==> src/rtl/id_ex_pipe.sv <==
// ID/EX pipeline register with load-use stall, flush and bubble counter.
// Define ID_EX_HAZARD_DETECT_EN to enable load-use detection and bubble counting.
module id_ex_pipe #(
  parameter int DW   = 32,
  parameter int CNTW = 16
) (
  input  logic            clk,
  input  logic            rst_n,
  input  logic            flush_i,
  input  logic            id_valid_i,
  input  logic            id_regwrite_i,
  input  logic            id_memtoreg_i,
  input  logic            id_memwrite_i,
  input  logic            id_alusrc_i,
  input  logic            id_regdst_i,
  input  logic            id_jump_i,
  input  logic            id_branch_i,
  input  logic [1:0]      id_branch_condition_i,
  input  logic [3:0]      id_alucontrol_i,
  input  logic [DW-1:0]   id_rd1_i,
  input  logic [DW-1:0]   id_rd2_i,
  input  logic [DW-1:0]   id_imm_i,
  input  logic [DW-1:0]   id_pcplus4_i,
  input  logic [4:0]      id_rs_i,
  input  logic [4:0]      id_rt_i,
  input  logic [4:0]      id_rd_i,
  input  logic [4:0]      id_shamt_i,
  output logic            ex_valid_o,
  output logic            ex_regwrite_o,
  output logic            ex_memtoreg_o,
  output logic            ex_memwrite_o,
  output logic            ex_alusrc_o,
  output logic            ex_regdst_o,
  output logic            ex_jump_o,
  output logic            ex_branch_o,
  output logic [1:0]      ex_branch_condition_o,
  output logic [3:0]      ex_alucontrol_o,
  output logic [DW-1:0]   ex_rd1_o,
  output logic [DW-1:0]   ex_rd2_o,
  output logic [DW-1:0]   ex_imm_o,
  output logic [DW-1:0]   ex_pcplus4_o,
  output logic [4:0]      ex_rs_o,
  output logic [4:0]      ex_rt_o,
  output logic [4:0]      ex_rd_o,
  output logic [4:0]      ex_shamt_o,
  output logic            stall_o,
  output logic [CNTW-1:0] bubble_cnt_o
);

  logic bubble;

`ifdef ID_EX_HAZARD_DETECT_EN
  logic uses_rt;
  logic rs_hit;
  logic rt_hit;

  assign uses_rt = id_regdst_i | id_memwrite_i | id_branch_i;
  assign rs_hit  = (ex_rt_o == id_rs_i);
  assign rt_hit  = uses_rt & (ex_rt_o == id_rt_i);

  // Loads write rt; $0 is never a real destination.
  assign stall_o = ex_valid_o & ex_memtoreg_o
                 & (ex_rt_o != 5'd0)
                 & id_valid_i & ~flush_i
                 & (rs_hit | rt_hit);

  always_ff @(posedge clk or negedge rst_n) begin
    if (!rst_n) begin
      bubble_cnt_o <= '0;
    end else if (stall_o && !(&bubble_cnt_o)) begin
      bubble_cnt_o <= bubble_cnt_o
                    + {{(CNTW-1){1'b0}}, 1'b1};
    end
  end
`else
  assign stall_o      = 1'b0;
  assign bubble_cnt_o = '0;
`endif

  assign bubble = flush_i | stall_o;

  always_ff @(posedge clk or negedge rst_n) begin
    if (!rst_n) begin
      ex_valid_o            <= 1'b0;
      ex_regwrite_o         <= 1'b0;
      ex_memtoreg_o         <= 1'b0;
      ex_memwrite_o         <= 1'b0;
      ex_alusrc_o           <= 1'b0;
      ex_regdst_o           <= 1'b0;
      ex_jump_o             <= 1'b0;
      ex_branch_o           <= 1'b0;
      ex_branch_condition_o <= 2'd0;
      ex_alucontrol_o       <= 4'd0;
    end else if (bubble) begin
      ex_valid_o            <= 1'b0;
      ex_regwrite_o         <= 1'b0;
      ex_memtoreg_o         <= 1'b0;
      ex_memwrite_o         <= 1'b0;
      ex_alusrc_o           <= 1'b0;
      ex_regdst_o           <= 1'b0;
      ex_jump_o             <= 1'b0;
      ex_branch_o           <= 1'b0;
      ex_branch_condition_o <= 2'd0;
      ex_alucontrol_o       <= 4'd0;
    end else begin
      ex_valid_o            <= id_valid_i;
      ex_regwrite_o         <= id_regwrite_i;
      ex_memtoreg_o         <= id_memtoreg_i;
      ex_memwrite_o         <= id_memwrite_i;
      ex_alusrc_o           <= id_alusrc_i;
      ex_regdst_o           <= id_regdst_i;
      ex_jump_o             <= id_jump_i;
      ex_branch_o           <= id_branch_i;
      ex_branch_condition_o <= id_branch_condition_i;
      ex_alucontrol_o       <= id_alucontrol_i;
    end
  end

  // Data and fields load even on a bubble; downstream ignores them.
  always_ff @(posedge clk or negedge rst_n) begin
    if (!rst_n) begin
      ex_rd1_o     <= '0;
      ex_rd2_o     <= '0;
      ex_imm_o     <= '0;
      ex_pcplus4_o <= '0;
      ex_rs_o      <= 5'd0;
      ex_rt_o      <= 5'd0;
      ex_rd_o      <= 5'd0;
      ex_shamt_o   <= 5'd0;
    end else begin
      ex_rd1_o     <= id_rd1_i;
      ex_rd2_o     <= id_rd2_i;
      ex_imm_o     <= id_imm_i;
      ex_pcplus4_o <= id_pcplus4_i;
      ex_rs_o      <= id_rs_i;
      ex_rt_o      <= id_rt_i;
      ex_rd_o      <= id_rd_i;
      ex_shamt_o   <= id_shamt_i;
    end
  end

endmodule
==> config.mk <==
export PLATFORM = ihp-sg13g2
export DESIGN_NAME = id_ex_pipe
export DESIGN_NICKNAME = d
export VERILOG_FILES = /design/src/rtl/id_ex_pipe.sv
export SDC_FILE = /design/constraint.sdc
export NUM_CORES = 1
export LEC_CHECK = 0
export ABC_AREA = 1
export BUFFER_PORTS_ARGS = -buffer_cell sg13g2_buf_2
export CAP_MARGIN = 25
export CORE_MARGIN = 20
export CORE_UTILIZATION = 30
export CTS_BUF_LIST = sg13g2_buf_4 sg13g2_buf_8
export DETAILED_ROUTE_END_ITERATION = 8
export PLACE_DENSITY = 0.67
export SLEW_MARGIN = 20
export SYNTH_ARGS = -nofsm -noshare
export SYNTH_HDL_FRONTEND = slang
export SYNTH_SLANG_ARGS = --single-unit
==> constraint.sdc <==
create_clock -name clk -period 0.8 [get_ports clk]
set_clock_uncertainty 0.1 [all_clocks]
set_input_delay 0.16 -clock clk [delete_from_list [all_inputs] [get_ports clk]]
set_output_delay 0.16 -clock clk [all_outputs]
set_load 0.1 [all_outputs]
==> metrics.txt, run 1 <==
internal cell power=17.40 mW; Area Overhead vs Synth=126.3%; Iter 0 DRT Violations=159; clk sink count=162; Bufs on Longest Clock Path=3; WL Metal3=11310 µm; setup violators final=162; Starting Density=0.3084; initial antenna violation count=0; ys flop type=dfrbpq_1; Routed WL=32690 µm; combinational share of power=0.167; num rows=43; die area=42680 µm²; unrepaired setup endpoints after global routing=true; Wirelength per Cell=41.91 µm; Root Buffer=buf_8; Mean Syn Cell Area=39.84 µm²; Synth Instances=209; DP Worst Slack=-3.500 ps; vias=3902; core area=26990 µm²; Tap Cells=0; startpoint types=flip-flop; Worst Tran Pin Value=216.2 ps; #FFs+latches synth=162; GRT Total Usage=0.09255; Ys Warns=1; net switching power=4.763 mW; ANT cells=0; max-fanout violation count=1; violated checks=fanout limit, setup timing; Synth top cells by count=dfrbpq_1 (162), buf_1 (17), inv_1 (14), nor2_2 (10), nor2_1 (4); Seq pwr share=0.518; Clk pwr share=0.315; Worst Path Max Fanout=1; Design Area, Final=18840 µm²; final hold vios=0; global-route wire length before repair=40640 µm; Sw Share=0.2149; Die H=206.6 µm; clock slew at reported path FFs=30 ps; Final Non-Filler Cells=780; DRC=0; final layout net count=945; Worst Setup Path Type=flip-flop to primary output; CTS tree=done; largest cells by area after synthesis=dfrbpq_1 (95%), buf_1 (1.5%), nor2_2 (1.3%); total CTS buffers=49; highest routed layer=Metal4; crit-path cells=buf_8; final worst slack=-96.21 ps; Worst path top cell family by delay=flip-flops; status=finished, violations left; Setup crit end kind=primary output; DPL Wire Length=19820 µm; Max IR drop VDD=13990 µV; Placed Cells=565; Placement Cell Area=11880 µm²; WP buf/inv=1; leakage power=818.6 nW; slowest cell delay on critical path=210 ps; Metal2 WL=20410 µm; fmax=1116 MHz; type of the tightest min-delay check=input pin to async pin; antenna viol nets, final=0; H-tree Lvls=5; Slew Limit Fails=0; critical path data required time=540 ps; I/O Buffers=326; final hold slack=68.36 ps; Power Dens Cells=1177 nW/µm²; Die Wd=206.6 µm; Worst path slowest cell=dfrbpq_1; top cell type by total area after synthesis=dfrbpq_1; Metal4 Wirelength=972 µm; proportion of layout cells with a drive suffix above 1=0.6987; Yosys cell types=7; min Tclk post-route=896.2 ps; First-pass DRT Iterations=4; Via density=5.003; Final Cycle Share=1.120; via count of the first global-routing pass=4045; largest net degree at the start of global routing=17; register area share after synthesis=0.9531; count leader, synth=dfrbpq_1; total grt overflow=0; IO Count=344; Mapped Area=8326 µm²; crit path DAT=640 ps; Worst slew margin=0.9138; Synth top area share=0.9531; Max-cap violations=0; RePlAce Congestion=0.5917
[metal layers]
metal,GRT usage,up-vias
Metal2,0.2673,1928
Metal1,-,1892
Metal5,0,-
Metal3,0.1173,82
Metal4,0.003787,0
[sequential cells by signal (all words and copies together), names as in the netlist]
register,cells
ex_branch_condition_o,2
ex_rd1_o,32
ex_imm_o,32
ex_branch_o,1
ex_regwrite_o,1
ex_regdst_o,1
ex_jump_o,1
ex_alusrc_o,1
ex_memwrite_o,1
ex_rs_o,5
ex_alucontrol_o,4
ex_rd_o,5
ex_rt_o,5
ex_shamt_o,5
ex_rd2_o,32
ex_pcplus4_o,32
ex_valid_o,1
ex_memtoreg_o,1
[timing repair]
action                                  CTS  global route
hold buffers                            124            40
endpoints found under the setup margin  162           162
gates resized for setup                 390            93
setup buffers                             0             0
hold endpoints to repair                163            39
[logic make-up (layout without fill, tap and decap cells)]
group / Yosys count / count (layout) / synth area share
flip-flops: 162 / 162 / 0.9531
other: 1 / 17 / 0.0008716
AND/OR/NAND/NOR: 14 / 14 / 0.01656
buffers and inverters: 32 / 587 / 0.02942
[power groups by stage]
stage	logic [mW]	clock network, mW	registers, mW
final	3.70	6.99	11.5
after global routing	3.79	7.41	11.5
after CTS	3.45	6.89	11.3
after detailed placement	2.45	0	11.3
after global placement	2.44	0	11.2
after floorplan	0.202	0	12.7
[cell usage in the layout (no fill, tap or decap)]
master,count
buf_16,29
nor2_2,10
tielo,17
inv_1,16
buf_1,7
buf_8,199
buf_4,2
dfrbpq_1,27
nor2_1,4
buf_2,170
dlygate4sd3_1,164
dfrbpq_2,135
[how the worst max path moves through the flow]
stage | cells past startpoint | endpoint | startpoint | slack (ps)
floorplan | 0 | ex_alucontrol_o[0] | ex_alucontrol_o[0]$_DFF_PN0_ | 110
global placement | 4 | ex_rd2_o[0]$_DFF_PN0_ | rst_n | 20
detailed placement | 3 | ex_rd1_o[31]$_DFF_PN0_ | rst_n | -3
CTS | 1 | ex_pcplus4_o[2] | ex_pcplus4_o[2]$_DFF_PN0_ | -90
global route | 1 | ex_imm_o[8] | ex_imm_o[8]$_DFF_PN0_ | -140
finish | 1 | ex_imm_o[8] | ex_imm_o[8]$_DFF_PN0_ | -100
[layout make-up]
type                            count  area, µm²
Clock inverter                      2      10.89
Multi-Input combinational cell     14      137.9
Fill cell                         952       8156
Sequential cell                   162       8181
Clock buffer                       49       1156
Tie cell                           17      123.4
Timing Repair Buffer              522       9154
Inverter                           14      76.20
[through the flow]
| step | setup TNS [ps] | power, mW | utilization |
|---|---|---|---|
| 2_1_floorplan | 0 | 12.86 | - |
| 3_3_place_gp | 0 | 13.68 | 0.4399 |
| 3_5_place_dp | -37.58 | 13.70 | 0.4399 |
| 4_1_cts | -12280 | 21.69 | 0.6578 |
| 5_1_grt | -16540 | 22.69 | 0.6979 |
| 6_report | -9613 | 22.17 | 0.6979 |
Note: power is estimated with default switching activity, not from simulation.
==> run 2, diff against run 1 <==
- PLACE_DENSITY: 0.67 -> 0.61
==> run 2 against run 1 <==
Against the previous run:
- the flow still finishes with violations (fanout limit, setup timing)
- combinational power is essentially flat
- flip-flop and latch count is the same
- largest power group unchanged
- clock-buffer cell count is the same
- hold slack lost 4.2 ps
- cell count shrank 0.13%
- critical path type unchanged
- utilization is essentially flat
- non-clock buffer count shrank 1
- fmax grew 1.5%
- sequential share of layout area is essentially flat
- global-route usage shrank 0.22 points
==> metrics.txt, run 2 (synthesis gave the netlist of run 1 again) <==
die area=42680 µm² (unchanged); RePlAce Congestion=0.5890 (was 0.5917); largest net degree at the start of global routing=17 (unchanged); Metal4 Wirelength=826 µm (was 972 µm); DRC=0 (unchanged); Worst Tran Pin Value=110.7 ps (was 216.2 ps); number of setup buffers added after CTS=0 (unchanged); core area=26990 µm² (unchanged); internal cell power=17.40 mW (about the same); violated checks=fanout limit, setup timing (unchanged); final hold vios=0 (unchanged); total grt overflow=0 (unchanged); setup TNS=-8828 ps (was -9613 ps); Placement Cell Area=11860 µm² (was 11880 µm²); area of the multi-input gates=137.9 µm² (unchanged); I/O Buffers=326 (unchanged); Worst slew margin=0.9559 (was 0.9138); H-tree Lvls=5 (unchanged); combinational share of power=0.167 (about the same); Starting Density=0.3084 (unchanged); initial antenna violation count=0 (unchanged); total CTS buffers=49 (unchanged); Max IR drop VDD=13060 µV (was 13990 µV); slowest cell delay on critical path=200 ps (was 210 ps); First-pass DRT Iterations=4 (unchanged); DP Worst Slack=2.965 ps (was -3.500 ps); WL Metal3=11640 µm (was 11310 µm); fmax=1132 MHz (was 1116 MHz); setup violators final=162 (unchanged); most common cell after layout, fill and taps aside=buf_8 (unchanged); Wirelength per Cell=40.32 µm (was 41.91 µm); proportion of layout cells with a drive suffix above 1=0.7035 (was 0.6987); min Tclk post-route=883.1 ps (was 896.2 ps); Worst path top cell family by delay=flip-flops (unchanged); Metal2 WL=18940 µm (was 20410 µm); Bufs on Longest Clock Path=3 (unchanged); FF+latch area=8181 µm² (unchanged); IO Count=344 (unchanged); Worst Path Max Fanout=1 (unchanged); global-route wire length before repair=39730 µm (was 40640 µm); net switching power=4.673 mW (was 4.763 mW); max-fanout violation count=1 (unchanged); Sw Share=0.2116 (was 0.2149); WP buf/inv=1 (unchanged); startpoint types=flip-flop (unchanged); clock slew at reported path FFs=20 ps (was 30 ps); antenna viol nets, final=0 (unchanged); final layout net count=944 (was 945); Root Buffer=buf_8 (unchanged); Max-cap violations=0 (unchanged); Design Area, Final=18830 µm² (was 18840 µm²); crit-path cells=buf_8 (unchanged); Worst path slowest cell=dfrbpq_1 (unchanged); final hold slack=64.18 ps (was 68.36 ps); Iter 0 DRT Violations=168 (was 159); Slew Limit Fails=0 (unchanged); Clk pwr share=0.313 (was 0.315); Area Overhead vs Synth=126.2% (was 126.3%); layout filler cell count=947 (was 952); Setup crit end kind=primary output (unchanged); most frequent cells in the layout=buf_8 (206), buf_2 (167), dlygate4sd3_1 (163), dfrbpq_2 (135), dfrbpq_1 (27) (was buf_8 (199), buf_2 (170), dlygate4sd3_1 (164), dfrbpq_2 (135), buf_16 (29)); DPL Wire Length=20070 µm (was 19820 µm); num rows=43 (unchanged); via count of the first global-routing pass=4068 (was 4045); final worst slack=-83.13 ps (was -96.21 ps); status=finished, violations left (unchanged); leakage power=818.5 nW (was 818.6 nW); clk sink count=162 (unchanged); crit path DAT=620 ps (was 640 ps); CTS tree=done (unchanged); Final Power=22.08 mW (was 22.17 mW); Via density=4.902 (was 5.003); Final Cycle Share=1.104 (was 1.120); Routed WL=31410 µm (was 32690 µm); critical path data required time=540 ps (about the same); ANT cells=0 (unchanged); Power Dens Cells=1172 nW/µm² (was 1177 nW/µm²); GRT Total Usage=0.09034 (was 0.09255); Tap Cells=0 (unchanged); Worst Setup Path Type=flip-flop to primary output (unchanged); vias=3819 (was 3902); Die H=206.6 µm (unchanged); unrepaired setup endpoints after global routing=true (unchanged); type of the tightest min-delay check=input pin to async pin (unchanged); Seq pwr share=0.520 (was 0.518); Die Wd=206.6 µm (unchanged)
[run 2: changes by cell type in the layout (fill, tap and decap cells not counted), sizes merged]
cell and delta:
dlygate4sd3 -1
[run 2: per-layer routing]
| layer | GRT usage | share of wire |
|---|---|---|
| Metal2 | 0.2447 | 0.60 |
| Metal3 | 0.1240 | 0.37 |
| Metal4 | 0.007679 | 0.026 |
| Metal5 | 0 | 0 |
[run 2: power by group through the flow]
| stage | registers (mW) | logic [mW] | clock network [mW] |
|---|---|---|---|
| after floorplan | 12.7 | 0.202 | 0 |
| after global placement | 11.2 | 2.44 | 0 |
| after detailed placement | 11.3 | 2.45 | 0 |
| after CTS | 11.3 | 3.45 | 6.89 |
| after global routing | 11.5 | 3.79 | 7.35 |
| final | 11.5 | 3.69 | 6.91 |
[run 2: what timing repair did]
| action | 4_1_cts | 5_1_grt |
|---|---|---|
| setup endpoints to repair | 162 | 162 |
| hold buffers | 124 | 39 |
| gates resized for setup | 387 | 97 |
| endpoints found under the hold margin | 162 | 38 |
[run 2: final cells by class]
class | count | area share
Clock buffer | 49 | 0.06137
Sequential cell | 162 | 0.4344
Inverter | 14 | 0.004047
Clock inverter | 2 | 0.0005781
Tie cell | 17 | 0.006552
Multi-Input combinational cell | 14 | 0.007322
Timing Repair Buffer | 521 | 0.4857
[run 2: worst max path at each step]
stage                                      start                         end  slack (ps)  depth (start not counted)
floorplan           ex_alucontrol_o[0]$_DFF_PN0_          ex_alucontrol_o[0]         110                          0
detailed placement                         rst_n        ex_rd_o[2]$_DFF_PN0_           3                          4
global route                ex_rd_o[2]$_DFF_PN0_                  ex_rd_o[2]        -130                          1
CTS                       ex_imm_o[12]$_DFF_PN0_                ex_imm_o[12]         -90                          1
global placement                           rst_n  ex_pcplus4_o[27]$_DFF_PN0_           1                          4
finish                    ex_rd2_o[26]$_DFF_PN0_                ex_rd2_o[26]         -80                          1
[run 2: stage by stage]
step,instances,util
floorplan,225,-
global route,779,0.6976
global placement,565,0.4394
finish,779,0.6976
detailed placement,565,0.4394
CTS,740,0.6571
==> run 3, diff against run 2 <==
- SETUP_SLACK_MARGIN: unset -> 0.5
==> run 3 against run 2 <==
Against the previous run:
- largest cell class is now registers
- critical path depth unchanged
- the run ends with hold timing, fanout limit, setup timing unresolved
- fmax is 0.72% higher
- total power is 0.88% lower
- largest power group unchanged
==> metrics.txt, run 3 (synthesis gave the netlist of run 1 again) <==
final hold vios=162 (was 0); ANT cells=0 (unchanged); Clk pwr share=0.316 (was 0.313); clk sink count=162 (unchanged); Design Area, Final=17570 µm² (was 18830 µm²); Final Power=21.88 mW (was 22.08 mW); Max IR drop VDD=56510 µV (was 13060 µV); Placement Cell Area=12340 µm² (was 11860 µm²); Tap Cells=0 (unchanged); I/O Buffers=326 (unchanged); most frequent cells in the layout=buf_8 (193), dfrbpq_2 (162), buf_2 (162), buf_16 (63), tielo (17) (was buf_8 (206), buf_2 (167), dlygate4sd3_1 (163), dfrbpq_2 (135), dfrbpq_1 (27)); Area Overhead vs Synth=111.1% (was 126.2%); min-delay src=id_rd1_i[17]; vias=3073 (was 3819); final layout net count=798 (was 944); leakage power=874.4 nW (was 818.5 nW); Worst Path Max Fanout=1 (unchanged); Power Dens Cells=1245 nW/µm² (was 1172 nW/µm²); CTS tree=done (unchanged); max-fanout violation count=1 (unchanged); Worst path depth=1 (unchanged); WP buf/inv=1 (unchanged); Worst path top cell family by delay=flip-flops (unchanged); proportion of layout cells with a drive suffix above 1=0.9463 (was 0.7035); crit-path cells=buf_8 (unchanged); RePlAce Congestion=0.6034 (was 0.5890); Via density=4.855 (was 4.902); type of the tightest min-delay check=input pin to flip-flop (was input pin to async pin); initial antenna violation count=0 (unchanged); H-tree Lvls=5 (unchanged); GRT Total Usage=0.08343 (was 0.09034); violated checks=hold timing, fanout limit, setup timing (was fanout limit, setup timing); Wirelength per Cell=42.74 µm (was 40.32 µm); setup violators final=162 (unchanged); global-route wire length before repair=36580 µm (was 39730 µm); crit path DAT=620 ps (about the same); die area=42680 µm² (unchanged); status=finished, violations left (unchanged); largest net degree at the start of global routing=17 (unchanged); Seq pwr share=0.525 (was 0.520); DPL Wire Length=20140 µm (was 20070 µm); Worst Tran Pin Value=102.5 ps (was 110.7 ps); clock slew at reported path FFs=30 ps (was 20 ps); net switching power=4.600 mW (was 4.673 mW); Routed WL=27060 µm (was 31410 µm); Worst Setup Path Type=flip-flop to primary output (unchanged); total CTS buffers=49 (unchanged); combinational share of power=0.159 (was 0.167); Die Wd=206.6 µm (unchanged); min Tclk post-route=876.8 ps (was 883.1 ps); crit path from=ex_pcplus4_o[12]$_DFF_PN0_ (was ex_rd2_o[26]$_DFF_PN0_); Final Cycle Share=1.096 (was 1.104); IO Count=344 (unchanged); most common cell after layout, fill and taps aside=buf_8 (unchanged); slowest cell delay on critical path=200 ps (about the same); num rows=43 (unchanged); internal cell power=17.28 mW (was 17.40 mW); via count of the first global-routing pass=3555 (was 4068); Worst path slowest cell=dfrbpq_2 (was dfrbpq_1); Bufs on Longest Clock Path=3 (unchanged); setup TNS=-8350 ps (was -8828 ps); critical path data required time=540 ps (about the same); DRC=0 (unchanged); Iter 0 DRT Violations=99 (was 168); DP Worst Slack=-10.50 ps (was 2.965 ps); final hold slack=-154.4 ps (was 64.18 ps); Starting Density=0.3084 (unchanged); Slew Limit Fails=0 (unchanged); fmax=1140 MHz (was 1132 MHz); Max-cap violations=0 (unchanged); final worst slack=-76.84 ps (was -83.13 ps); hold path depth=1; Worst slew margin=0.9591 (was 0.9559); Sw Share=0.2102 (was 0.2116); core area=26990 µm² (unchanged); unrepaired setup endpoints after global routing=true (unchanged); layout filler cell count=1065 (was 947); Setup crit end kind=primary output (unchanged); Die H=206.6 µm (unchanged); First-pass DRT Iterations=4 (unchanged); antenna viol nets, final=0 (unchanged); startpoint types=flip-flop (unchanged); Root Buffer=buf_8 (unchanged); total grt overflow=0 (unchanged)
==> run 3: changes by cell type in the layout (fill, tap and decap cells not counted) <==
cell           delta
buf_1             +1
buf_16           +37
buf_2             -5
buf_4             -3
buf_8            -13
dfrbpq_1         -27
dfrbpq_2         +27
dlygate4sd3_1   -163
inv_1             -4
inv_8             +4
nor2_1            -4
nor2_2            +4
==> run 3: power by group through the flow <==
stage | combinational [mW] | sequential [mW] | clock [mW]
6_report | 3.48 | 11.5 | 6.91
2_1_floorplan | 0.208 | 12.9 | 0
3_3_place_gp | 2.48 | 11.4 | 0
3_5_place_dp | 2.49 | 11.5 | 0
4_1_cts | 3.40 | 11.5 | 6.93
5_1_grt | 3.56 | 11.5 | 7.36
==> run 3: final timing paths <==
kind | to
max | ex_pcplus4_o[12]
min | ex_rd1_o[17]$_DFF_PN0_
max in group asynchronous | ex_rt_o[4]$_DFF_PN0_
min in group asynchronous | ex_rd2_o[6]$_DFF_PN0_
==> run 3: layout make-up <==
class / instances / area (µm²) / share of cell area
Clock buffer: 49 / 1156 / 0.06576
Timing Repair Buffer: 375 / 7775 / 0.4424
Multi-Input combinational cell: 14 / 152.4 / 0.008672
Inverter: 14 / 127.0 / 0.007227
Tie cell: 17 / 123.4 / 0.007020
Clock inverter: 2 / 10.89 / 0.0006194
Sequential cell: 162 / 8230 / 0.4683
==> run 3: timing repair <==
item / in CTS / in global routing
gates resized for setup: 408 / 11
endpoints found under the setup margin: 332 / 314
hold endpoints to repair: 162 / 162
setup buffers: 5 / 5
==> run 3: per-stage QoR <==
stage               cells  hold slack, ps    util
CTS                   628          -180.8  0.6412
floorplan             225           92.13       -
finish                633          -154.4  0.6510
global placement      572           151.1  0.4570
detailed placement    572           151.1  0.4570
global route          633          -193.9  0.6510
==> run 3: routing by layer <==
metal | vias up | track usage | wire length [µm]
Metal1 | 1602 | - | -
Metal3 | 4 | 0.1274 | 11460
Metal2 | 1467 | 0.2164 | 15550
Metal4 | 0 | 0 | 49
Metal5 | - | 0 | 0
